--- src/rtl/subtractor_serial_8bit.sv ---
// subtractor_serial_8bit: bit-serial (LSB-first) subtractor computing a - b - bin with borrow-out and zero flag
module subtractor_serial_8bit #(
  parameter int WIDTH = 8
) (
  input  logic             clk,
  input  logic             rst,
  input  logic             start,
  input  logic [WIDTH-1:0] a,
  input  logic [WIDTH-1:0] b,
  input  logic             bin,
  output logic             busy,
  output logic             done,
  output logic [WIDTH-1:0] diff,
  output logic             bout,
  output logic             zero
);
  localparam int CW = $clog2(WIDTH);
  localparam logic [CW-1:0] LAST = CW'(WIDTH - 1);
  typedef enum logic [1:0] {IDLE, RUN, DONE} state_t;
  state_t state_q, state_d;
  logic [CW-1:0] cnt_q, cnt_d;
  logic [WIDTH-1:0] a_q, a_d, b_q, b_d, r_q, r_d, diff_q, diff_d;
  logic brw_q, brw_d, bout_q, bout_d, zero_q, zero_d;
  logic d, brw_n;
  logic [WIDTH-1:0] r_n;
  assign d     = a_q[0] ^ b_q[0] ^ brw_q;
  assign brw_n = (~a_q[0] & b_q[0]) | (~(a_q[0] ^ b_q[0]) & brw_q);
  assign r_n   = {d, r_q[WIDTH-1:1]};
  always_comb begin
    state_d = state_q;
    cnt_d   = cnt_q;
    a_d     = a_q;
    b_d     = b_q;
    brw_d   = brw_q;
    r_d     = r_q;
    diff_d  = diff_q;
    bout_d  = bout_q;
    zero_d  = zero_q;
    if (state_q == IDLE && start) begin
      a_d     = a;
      b_d     = b;
      brw_d   = bin;
      cnt_d   = '0;
      state_d = RUN;
    end else if (state_q == RUN) begin
      a_d   = a_q >> 1;
      b_d   = b_q >> 1;
      brw_d = brw_n;
      r_d   = r_n;
      cnt_d = cnt_q + 1'b1;
      // Result registers change only here, so partial sums never reach diff.
      if (cnt_q == LAST) begin
        state_d = DONE;
        diff_d  = r_n;
        bout_d  = brw_n;
        zero_d  = ~|r_n;
      end
    end else if (state_q == DONE) begin
      state_d = IDLE;
    end
  end
  always_ff @(posedge clk or posedge rst) begin
    if (rst) begin
      state_q <= IDLE;
      cnt_q   <= '0;
      a_q     <= '0;
      b_q     <= '0;
      brw_q   <= 1'b0;
      r_q     <= '0;
      diff_q  <= '0;
      bout_q  <= 1'b0;
      zero_q  <= 1'b0;
    end else begin
      state_q <= state_d;
      cnt_q   <= cnt_d;
      a_q     <= a_d;
      b_q     <= b_d;
      brw_q   <= brw_d;
      r_q     <= r_d;
      diff_q  <= diff_d;
      bout_q  <= bout_d;
      zero_q  <= zero_d;
    end
  end
  assign busy = (state_q == RUN);
  assign done = (state_q == DONE);
  assign diff = diff_q;
  assign bout = bout_q;
  assign zero = zero_q;
endmodule

--- config.mk ---
export PLATFORM = ihp-sg13g2
export DESIGN_NAME = subtractor_serial_8bit
export DESIGN_NICKNAME = d
export VERILOG_FILES = /design/src/rtl/subtractor_serial_8bit.sv
export SDC_FILE = /design/constraint.sdc
export NUM_CORES = 1
export LEC_CHECK = 0
export BUFFER_PORTS_ARGS = -buffer_cell sg13g2_buf_4
export CORE_MARGIN = 20
export CORE_UTILIZATION = 40
export DETAILED_ROUTE_END_ITERATION = 8
export PLACE_DENSITY = 0.71
export SLEW_MARGIN = 15
export SYNTH_ARGS = -nofsm -noshare
export SYNTH_HDL_FRONTEND = slang
export SYNTH_SLANG_ARGS = --single-unit
export TNS_END_PERCENT = 100
--- constraint.sdc ---
create_clock -name clk -period 1.1 [get_ports clk]
set_input_delay 0 -clock clk [delete_from_list [all_inputs] [get_ports clk]]
set_output_delay 0 -clock clk [all_outputs]
set_load 0.02 [all_outputs]
==> results.sh, run 1 <==
export IMPL_layout_common_cells="43 x buf_4, 39 x dfrbpq_1, 35 x nand2_1"
export IMPL_grt_max_degree=9
export IMPL_die_w_um=127.0
export IMPL_required_ns=1.20
export IMPL_worst_pin_slew_ns=0.3132
export IMPL_area_growth_syn_to_layout_pct=31.53
export IMPL_portBuffers=31
export IMPL_start_util_pct=42.12
export IMPL_final_nets=236
export IMPL_ir_drop_mv=6.981
export IMPL_gp_congestion=0.5302
export IMPL_drt_iter0_markers=45
export IMPL_fp_dieArea_um2=16130
export IMPL_powerDensity_nw_per_um2=1331
export IMPL_grt_pass1_wl_mm=8.380
export IMPL_fin_cells=215
export IMPL_timing_fmax_ghz=0.9846
export IMPL_antenna_found_initial=0
export IMPL_clock_latency_ns=0.22
export IMPL_hold_violations=0
export IMPL_wirelength_mm=5.301
export IMPL_htreeDepth=3
export IMPL_setup_violations=0
export IMPL_grt_overflow_total=0
export IMPL_r2r_start="state_q[1]"
export IMPL_status="completed"
export IMPL_syn_nets=165
export IMPL_final_common_cell="buf_4"
export IMPL_vias=1259
export IMPL_tritoncts="built"
export IMPL_maxCapViolCount=0
export IMPL_synth_cells=145
export IMPL_dp_slack_ns=0.03001
export IMPL_final_area_um2=3981
export IMPL_ff2ff_path_depth=6
export IMPL_drv_slew=0
export IMPL_yosysUniqueCellTypes=23
export IMPL_synth_seq_area_share_pct=63.14
export IMPL_drc=0
export IMPL_crit_reg2reg_capture="a_q[0]"
export IMPL_core_area_um2=7185
export IMPL_cts_buffers=9
export IMPL_drt_wirelength_per_cell_um=24.66
export IMPL_clockBufferDepth=2
export IMPL_boundaryPins=32
export IMPL_clkTransAtPathRegs_ns=0.04
export IMPL_reg2reg_slack_ns=0.08
export IMPL_avgSynthCellArea_um2=20.87
export IMPL_min_path_type="in2async"
export IMPL_fin_ws_ns=0.08436
export IMPL_grt_pass1_vias=1342
export IMPL_drive_above_1_share_pct=22.79
export IMPL_cts_root_buffer="buf_4"
export IMPL_cts_sinks=39
export IMPL_crit_start="state_q[1]"
export IMPL_startpoint_type="flip-flop"
export IMPL_ys_top_cells_by_area="dfrbpq_1 63%, mux2_1 9.0%, nand2_1 8.4%, a22oi_1 5.4%, o21ai_1 2.4%"
export IMPL_fin_crit_sh_pct=92.33
export IMPL_slew_headroom_pct=87.51
export IMPL_rows=22
export IMPL_cp_max_fo=8
export IMPL_synth_seq_cells=39
export IMPL_die_h_um=127.0
export IMPL_diodes=0
export IMPL_fin_crit_ns=1.016
export IMPL_hpwl_mm=3.972
export IMPL_place_area_um2=3551
export IMPL_grt_usage_pct=4.721
export IMPL_yosys_warnings=1
export IMPL_power_total_mw=5.298
export IMPL_syn_cell_area_um2=3026
export IMPL_synth_top_area_share_pct=63.14
export IMPL_synth_top_cell_by_area="dfrbpq_1"
export IMPL_nWellTaps=0
export IMPL_skew_ns=0.002968
export IMPL_cp_end_kind="flip-flop"
export IMPL_dp_cells=187
export IMPL_vias_per_cell=5.856
export IMPL_arrival_ns=1.12
export IMPL_rsz0062_at_grt="no"
export IMPL_critical_path_class="reg2reg"
export IMPL_drv_fanout=0
export IMPL_leakage_nw=232.0
export IMPL_firstDrtPassIters=4
export IMPL_postRouteAntennaNets=0
export IMPL_tns_ns=0
==> worst max-delay path by stage <==
stage                          to  cells after the start
after CTS                 diff[1]                      5
after global placement    diff[1]                      5
after floorplan           diff[0]                      7
final                      a_q[0]                      6
after detailed placement  diff[1]                      5
after global routing       a_q[0]                      6
==> power breakdown <==
part           total, mW  internal, mW  switching (mW)
clock network      0.604         0.302           0.302
registers           3.07          2.80           0.268
logic               1.63         0.856           0.773
total               5.30          3.96            1.34
==> sequential cells by signal, indices dropped and copies added, names as in the netlist <==
name     count
cnt_q        3
a_q          8
zero         1
bout         1
brw_q        1
diff         8
b_q          8
state_q      2
r_q          7
==> logic make-up (layout without fill, tap and decap cells) <==
group | count (synthesis) | count (layout) | synth area share [%]
xor+xnor | 3 | 3 | 1.439
simple gates | 47 | 47 | 12.23
buf+inv | 14 | 84 | 4.857
mux | 15 | 15 | 8.994
compound gates | 27 | 27 | 9.336
flops | 39 | 39 | 63.14
==> area by class of cell <==
| type | count | area [µm²] |
|---|---|---|
| Inverter | 4 | 34.47 |
| Clock inverter | 1 | 5.443 |
| Timing Repair Buffer | 70 | 930.8 |
| Fill cell | 369 | 3204 |
| Sequential cell | 39 | 1911 |
| Clock buffer | 9 | 130.6 |
| Multi-Input combinational cell | 92 | 968.9 |
==> Yosys cell counts, drive strengths merged <==
cell	n
a21oi	1
nand4	1
mux2	15
nor2	3
nand2b	2
nor2b	1
nor3	2
nand2	35
xnor2	2
a21o	3
inv	4
o21ai	8
buf	10
xor2	1
nand3	1
and3	1
dfrbpq	39
a22oi	15
nor4	1
==> through the flow <==
stage | utilization (%) | hold WS, ns
CTS | 55.18 | 0.1246
global route | 55.40 | 0.1254
floorplan | - | 0.09557
finish | 55.40 | 0.1173
global placement | 49.42 | 0.1624
detailed placement | 49.42 | 0.1746
==> routing by layer <==
layer | global-route usage [%] | part of all wire, % | wire [µm] | vias to the layer above
Metal4 | 0 | 0.58 | 31 | 0
Metal1 | - | - | - | 672
Metal3 | 7.579 | 46 | 2420 | 12
Metal5 | 0 | 0 | 0 | -
Metal2 | 11.84 | 54 | 2849 | 575
==> worst max-delay path, cell delays in order, from the launching register on <==
cell and delay, ns:
dfrbpq_1 0.18, nand2b_2 0.15, inv_8 0.05, buf_1 0.19
buf_2 0.18, a22oi_1 0.10, nand2_1 0.04
==> timing repair <==
item,in CTS,in global routing
hold buffers,17,0
setup buffers,0,1
setup endpoints to repair,0,15
hold endpoints to repair,17,0
gates resized for setup,0,1
Note: power is estimated with default switching activity, not from simulation.
==> run 2, diff against run 1 <==
--- a/config.mk
+++ b/config.mk
@@ -10,6 +10,7 @@
 export CORE_UTILIZATION = 40
 export DETAILED_ROUTE_END_ITERATION = 8
 export PLACE_DENSITY = 0.71
+export RECOVER_POWER = 50
 export SLEW_MARGIN = 15
 export SYNTH_ARGS = -nofsm -noshare
 export SYNTH_HDL_FRONTEND = slang
==> run 2 against run 1 <==
Against the previous run: largest cell class unchanged; largest power group unchanged; critical path depth stayed put; via count about the same; maximum frequency increased by 0.27%; clock skew barely moved; clock-buffer cell count unchanged; wire length grew 0.38%; cell area is 1.1% lower; first-iteration DRC count shrank 16%; register-to-register slack barely moved.
==> results.sh, run 2 (same netlist as run 1, synthesis figures left out) <==
export IMPL_nWellTaps=0
export IMPL_gp_congestion=0.5302
export IMPL_grt_max_degree=9
export IMPL_slew_headroom_pct=87.51
export IMPL_cp_end_kind="flip-flop"
export IMPL_postRouteAntennaNets=0
export IMPL_cp_max_fo=8
export IMPL_skew_ns=0.002964
export IMPL_htreeDepth=3
export IMPL_swShare_pct=25.53
export IMPL_whs_ns=0.1583
export IMPL_min_path_type="in2reg"
export IMPL_boundaryPins=32
export IMPL_power_total_mw=5.238
export IMPL_cpMaxStageDelayCell="buf_1"
export IMPL_drt_iter0_markers=38
export IMPL_setup_violations=0
export IMPL_p_seq_share_pct=58.4
export IMPL_required_ns=1.20
export IMPL_arrival_ns=1.12
export IMPL_critical_path_top_delay_family="buffers and inverters"
export IMPL_rsz0062_at_grt="no"
export IMPL_grt_use_metal4_pct=0
export IMPL_tns_ns=0
export IMPL_drv_fanout=0
export IMPL_grt_overflow_total=0
export IMPL_powerDensity_nw_per_um2=1331
export IMPL_drive_above_1_share_pct=19.07
export IMPL_startpoint_type="flip-flop"
export IMPL_diodes=0
export IMPL_vias_per_cell=5.851
export IMPL_maxCapViolCount=0
export IMPL_drc=0
export IMPL_grt_usage_pct=4.721
export IMPL_clock_latency_ns=0.22
export IMPL_gr_usage_metal3_pct=7.579
export IMPL_cts_root_buffer="buf_4"
export IMPL_fin_cells=215
export IMPL_area_growth_syn_to_layout_pct=30.04
export IMPL_worst_pin_slew_ns=0.3132
export IMPL_tritoncts="built"
export IMPL_final_common_cell="dfrbpq_1"
export IMPL_cp_cell_sequence="nand2b_2 > inv_8 > buf_1 > buf_2 > a22oi_1 > nand2_1"
export IMPL_clockBufferDepth=2
export IMPL_final_nets=236
export IMPL_internal_power_mw=3.900
export IMPL_cts_buffers=9
export IMPL_fin_crit_ns=1.013
export IMPL_grt_pass1_wl_mm=8.380
export IMPL_layout_common_cells="39 x dfrbpq_1, 36 x buf_4, 35 x nand2_1"
export IMPL_rows=22
export IMPL_metal2_usage_pct=11.84
export IMPL_crit_path_max_incr_delay_ns=0.19
export IMPL_grt_pass1_vias=1342
export IMPL_firstDrtPassIters=4
export IMPL_antenna_found_initial=0
export IMPL_power_switching_mw=1.337
export IMPL_cts_sinks=39
export IMPL_fin_crit_sh_pct=92.08
export IMPL_final_util_pct=54.77
export IMPL_busiest_layer="Metal2"
export IMPL_portBuffers=31
export IMPL_drv_slew=0
export IMPL_vias=1258
export IMPL_wirelength_mm=5.321
export IMPL_drt_wirelength_per_cell_um=24.75
export IMPL_start_util_pct=42.12
export IMPL_worst_path_buf_inv=3
export IMPL_leakage_nw=232.7
export IMPL_core_area_um2=7185
export IMPL_dp_cells=187
export IMPL_share_comb_of_total_power_pct=30.0
export IMPL_clkPwrFrac_pct=11.5
export IMPL_die_w_um=127.0
export IMPL_die_h_um=127.0
export IMPL_clkTransAtPathRegs_ns=0.04
export IMPL_timing_fmax_ghz=0.9873
export IMPL_hold_violations=0
export IMPL_hpwl_mm=3.972
export IMPL_critical_path_class="reg2reg"
export IMPL_fp_dieArea_um2=16130
export IMPL_ir_drop_mv=6.981
export IMPL_status="completed"
[run 2: changes by cell type in the layout (fill, tap and decap cells not counted)]
cell	delta
dlygate4sd2_1	+1
buf_4	-7
buf_1	+7
buf_2	-1
[run 2: what timing repair did]
item | CTS | global route
setup endpoints to repair | 0 | 15
hold buffers | 17 | 0
resized for setup | 0 | 1
setup buffers | 0 | 1
hold endpoints to repair | 17 | 0
[run 2: stage by stage]
| step | instance area [µm²] | setup WS [ns] |
|---|---|---|
| floorplan | 3026 | 0.1836 |
| global placement | 3551 | 0.04481 |
| detailed placement | 3551 | 0.03001 |
| CTS | 3964 | 0.008985 |
| global route | 3935 | 0.03016 |
| finish | 3935 | 0.08710 |
[run 2: path summary, 6_finish.rpt]
check	start	to	depth (start not counted)	slack [ns]
worst max-delay path	state_q[1]	a_q[0]	6	0.09
worst min-delay path	start	a_q[7]	4	0.16
worst max register to register	state_q[1]	a_q[0]	6	0.09
worst min register to register	bout	bout	2	0.29
max in group asynchronous	rst	brw_q	4	0.46
min in group asynchronous	rst	r_q[1]	3	0.33
[run 2: power by group through the flow]
stage	combinational (mW)	clock [mW]	sequential [mW]
after floorplan	1.01	0	3.09
after global placement	1.54	0	3.07
after detailed placement	1.58	0	3.09
after CTS	1.63	0.617	3.07
after global routing	1.72	0.671	3.11
final	1.57	0.604	3.06
[run 2: final cells by class]
type                       count  area (µm²)
clock buffer                   9       130.6
timing repair buffer          70       885.4
multi-input combinational     92       968.9
sequential                    39        1911
fill                         375        3250
inverter                       4       34.47
clock inverter                 1       5.443
[run 2: worst min-delay path, cell delays in order]
cell	delay, ns
buf_4	0.06
and3_1	0.16
nand2_1	0.08
o21ai_1	0.04
[run 2: per-layer routing]
layer	vias to the layer above	wire length, µm
Metal1	669	-
Metal5	-	0
Metal4	0	29
Metal2	579	2859
Metal3	10	2432
==> run 3, diff against run 2 <==
--- a/config.mk
+++ b/config.mk
@@ -5,11 +5,14 @@
 export SDC_FILE = /design/constraint.sdc
 export NUM_CORES = 1
 export LEC_CHECK = 0
+export ABC_AREA = 1
 export BUFFER_PORTS_ARGS = -buffer_cell sg13g2_buf_4
+export CELL_PAD_IN_SITES_DETAIL_PLACEMENT = 0
+export CELL_PAD_IN_SITES_GLOBAL_PLACEMENT = 1
 export CORE_MARGIN = 20
 export CORE_UTILIZATION = 40
 export DETAILED_ROUTE_END_ITERATION = 8
-export PLACE_DENSITY = 0.71
+export PLACE_DENSITY = 0.78
 export RECOVER_POWER = 50
 export SLEW_MARGIN = 15
 export SYNTH_ARGS = -nofsm -noshare
==> run 3 against run 2 <==
Against the previous run: sequential power is 2% lower; global-route usage up 0.32 points; total power fell by 4.6%; wire length grew 0.83%; combinational power fell by 11%; first-iteration DRC count rose by 68%; cell count up 13%; via count is 8.5% higher; sequential share of layout area is 0.27 points higher; synthesized cell count up 19%; register-to-register slack gained 0.07 ns; area after synthesis down 0.18%; largest power group unchanged.
==> results.sh, run 3 <==
export IMPL_rsz0062_at_grt="no"
export IMPL_hpwl_mm=3.978
export IMPL_final_common_cell="dfrbpq_1"
export IMPL_fin_crit_ns=0.9866
export IMPL_start_util_pct=42.05
export IMPL_boundaryPins=32
export IMPL_power_switching_mw=1.351
export IMPL_worst_pin_slew_ns=0.2277
export IMPL_synth_main_ff_cell="dfrbpq_1"
export IMPL_grt_overflow_total=0
export IMPL_cts_buffers=9
export IMPL_powerDensity_nw_per_um2=1277
export IMPL_syn_cell_area_um2=3021
export IMPL_clkPwrFrac_pct=12.1
export IMPL_postRouteAntennaNets=0
export IMPL_multi_input_area_um2=856.4
export IMPL_seq_area_um2=1911
export IMPL_min_path_type="in2reg"
export IMPL_vias=1365
export IMPL_drive_above_1_share_pct=18.60
export IMPL_ctsResizeCount=0
export IMPL_avgSynthCellArea_um2=17.56
export IMPL_setup_violations=0
export IMPL_critical_path_class="reg2out"
export IMPL_r2r_start="state_q[0]"
export IMPL_yosys_warnings=1
export IMPL_antenna_found_initial=0
export IMPL_required_ns=1.10
export IMPL_yosys_cell_count_top_type="dfrbpq_1"
export IMPL_synth_top_area_share_pct=63.26
export IMPL_clkTransAtPathRegs_ns=0.04
export IMPL_rows=22
export IMPL_hp_start="start"
export IMPL_portBuffers=31
export IMPL_yosysUniqueCellTypes=19
export IMPL_startpoint_type="flip-flop"
export IMPL_grt_pass1_vias=1415
export IMPL_die_w_um=126.9
export IMPL_hold_violations=0
export IMPL_synth_top_cell_by_area="dfrbpq_1"
export IMPL_core_area_um2=7185
export IMPL_clock_latency_ns=0.22
export IMPL_dp_slack_ns=0.1054
export IMPL_synth_seq_area_share_pct=63.26
export IMPL_p_seq_share_pct=60.0
export IMPL_cp_end_kind="output pin"
export IMPL_fp_dieArea_um2=16100
export IMPL_grt_usage_pct=5.038
export IMPL_fin_ws_ns=0.1134
export IMPL_skew_ns=0.002171
export IMPL_vias_per_cell=5.640
export IMPL_die_h_um=126.9
export IMPL_status="completed"
export IMPL_drt_iter0_markers=64
export IMPL_drv_slew=0
export IMPL_grt_pass1_wl_mm=8.740
export IMPL_nFillCells=399
export IMPL_grt_max_degree=9
export IMPL_drv_fanout=0
export IMPL_share_comb_of_total_power_pct=27.9
export IMPL_clockBufferDepth=2
export IMPL_tritoncts="built"
export IMPL_swShare_pct=27.04
export IMPL_ir_drop_mv=9.826
export IMPL_ys_top_cells_by_area="dfrbpq_1 63%, o21ai_1 9.6%, nand2_1 5.8%, a22oi_1 5.4%, inv_1 5.2%"
export IMPL_gp_congestion=0.4922
export IMPL_tns_ns=0
export IMPL_cts_sinks=39
export IMPL_wirelength_mm=5.365
export IMPL_leakage_nw=229.1
export IMPL_power_total_mw=4.997
export IMPL_cp_max_fo=7
export IMPL_synth_seq_cells=39
export IMPL_timing_fmax_ghz=1.014
export IMPL_synth_common_cells="39 x dfrbpq_1, 32 x o21ai_1, 29 x inv_1"
export IMPL_fin_crit_sh_pct=89.70
export IMPL_area_growth_syn_to_layout_pct=29.55
export IMPL_internal_power_mw=3.645
export IMPL_diodes=0
export IMPL_final_nets=263
export IMPL_arrival_ns=0.99
export IMPL_firstDrtPassIters=4
export IMPL_htreeDepth=3
export IMPL_cts_root_buffer="buf_4"
export IMPL_maxCapViolCount=0
export IMPL_drt_wirelength_per_cell_um=22.17
export IMPL_nWellTaps=0
export IMPL_slew_headroom_pct=90.92
export IMPL_drc=0
export IMPL_layout_common_cells="39 x dfrbpq_1, 34 x buf_4, 32 x o21ai_1"
export IMPL_syn_nets=192
export IMPL_synth_cells=172
export IMPL_crit_start="state_q[1]"
run 3: cell count changes after synthesis, sizes merged, moves of 4 or more:
cell   delta
buf       -4
inv      +28
mux2     -15
nand2     -9
nor2      +7
o21ai    +24
run 3: logic make-up (layout without fill, tap and decap cells):
kind of cell           count (synthesis)  after routing  synth area share, %
AO/OA/AOI/OAI                         51             51                16.20
buffers and inverters                 38            108                8.410
AND/OR/NAND/NOR                       42             42                11.17
flip-flops                            39             39                63.26
XOR/XNOR                               2              2               0.9611
run 3: power groups by stage:
stage / combinational, mW / sequential [mW] / clock (mW)
floorplan: 0.870 / 3.04 / 0
global placement: 1.38 / 3.01 / 0
detailed placement: 1.42 / 3.03 / 0
CTS: 1.46 / 3.01 / 0.621
global route: 1.57 / 3.04 / 0.681
finish: 1.39 / 3.00 / 0.605
run 3: timing repair:
item / 4_1_cts / 5_1_grt
setup endpoints to repair: 0 / 1
hold buffers: 17 / 0
hold endpoints to repair: 17 / 0
setup buffers: 0 / 1
run 3: worst paths after layout:
| path | endpoint | slack [ns] | cells after the start |
|---|---|---|---|
| setup / recovery | busy | 0.11 | 6 |
| max in group asynchronous | bout | 0.49 | 4 |
| min in group asynchronous | cnt_q[2] | 0.31 | 3 |
| hold / removal | a_q[7] | 0.18 | 6 |
| hold reg to reg | diff[4] | 0.29 | 2 |
| setup reg to reg | b_q[4] | 0.16 | 5 |
run 3: layout make-up:
class | count | share of cell area (%)
flip-flops and latches | 39 | 48.82
repair buffers | 66 | 21.14
clock buffers | 9 | 3.338
clock inverters | 1 | 0.1391
inverters | 32 | 4.682
multi-input cells | 95 | 21.88
run 3: metal layers:
layer	vias to the layer above	wire [µm]	track usage, %
Metal5	-	0	0
Metal4	0	74	0
Metal3	23	2391	8.121
Metal2	608	2899	12.58
Metal1	734	-	-
run 3: critical path, cell delays in order, from the launching register on:
cell      delay, ns
dfrbpq_1       0.19
inv_2          0.05
nand2_2        0.07
inv_1          0.08
buf_2          0.14
buf_4          0.13
buf_4          0.10
run 3: metrics by stage:
step	utilization, %	cells	hold slack, ns	area (µm²)
after floorplan	-	172	0.1103	3021
after global placement	49.24	214	0.1751	3538
after detailed placement	49.24	214	0.1783	3538
after CTS	55.00	241	0.1177	3952
after global routing	54.47	242	0.1995	3914
final	54.47	242	0.1762	3914
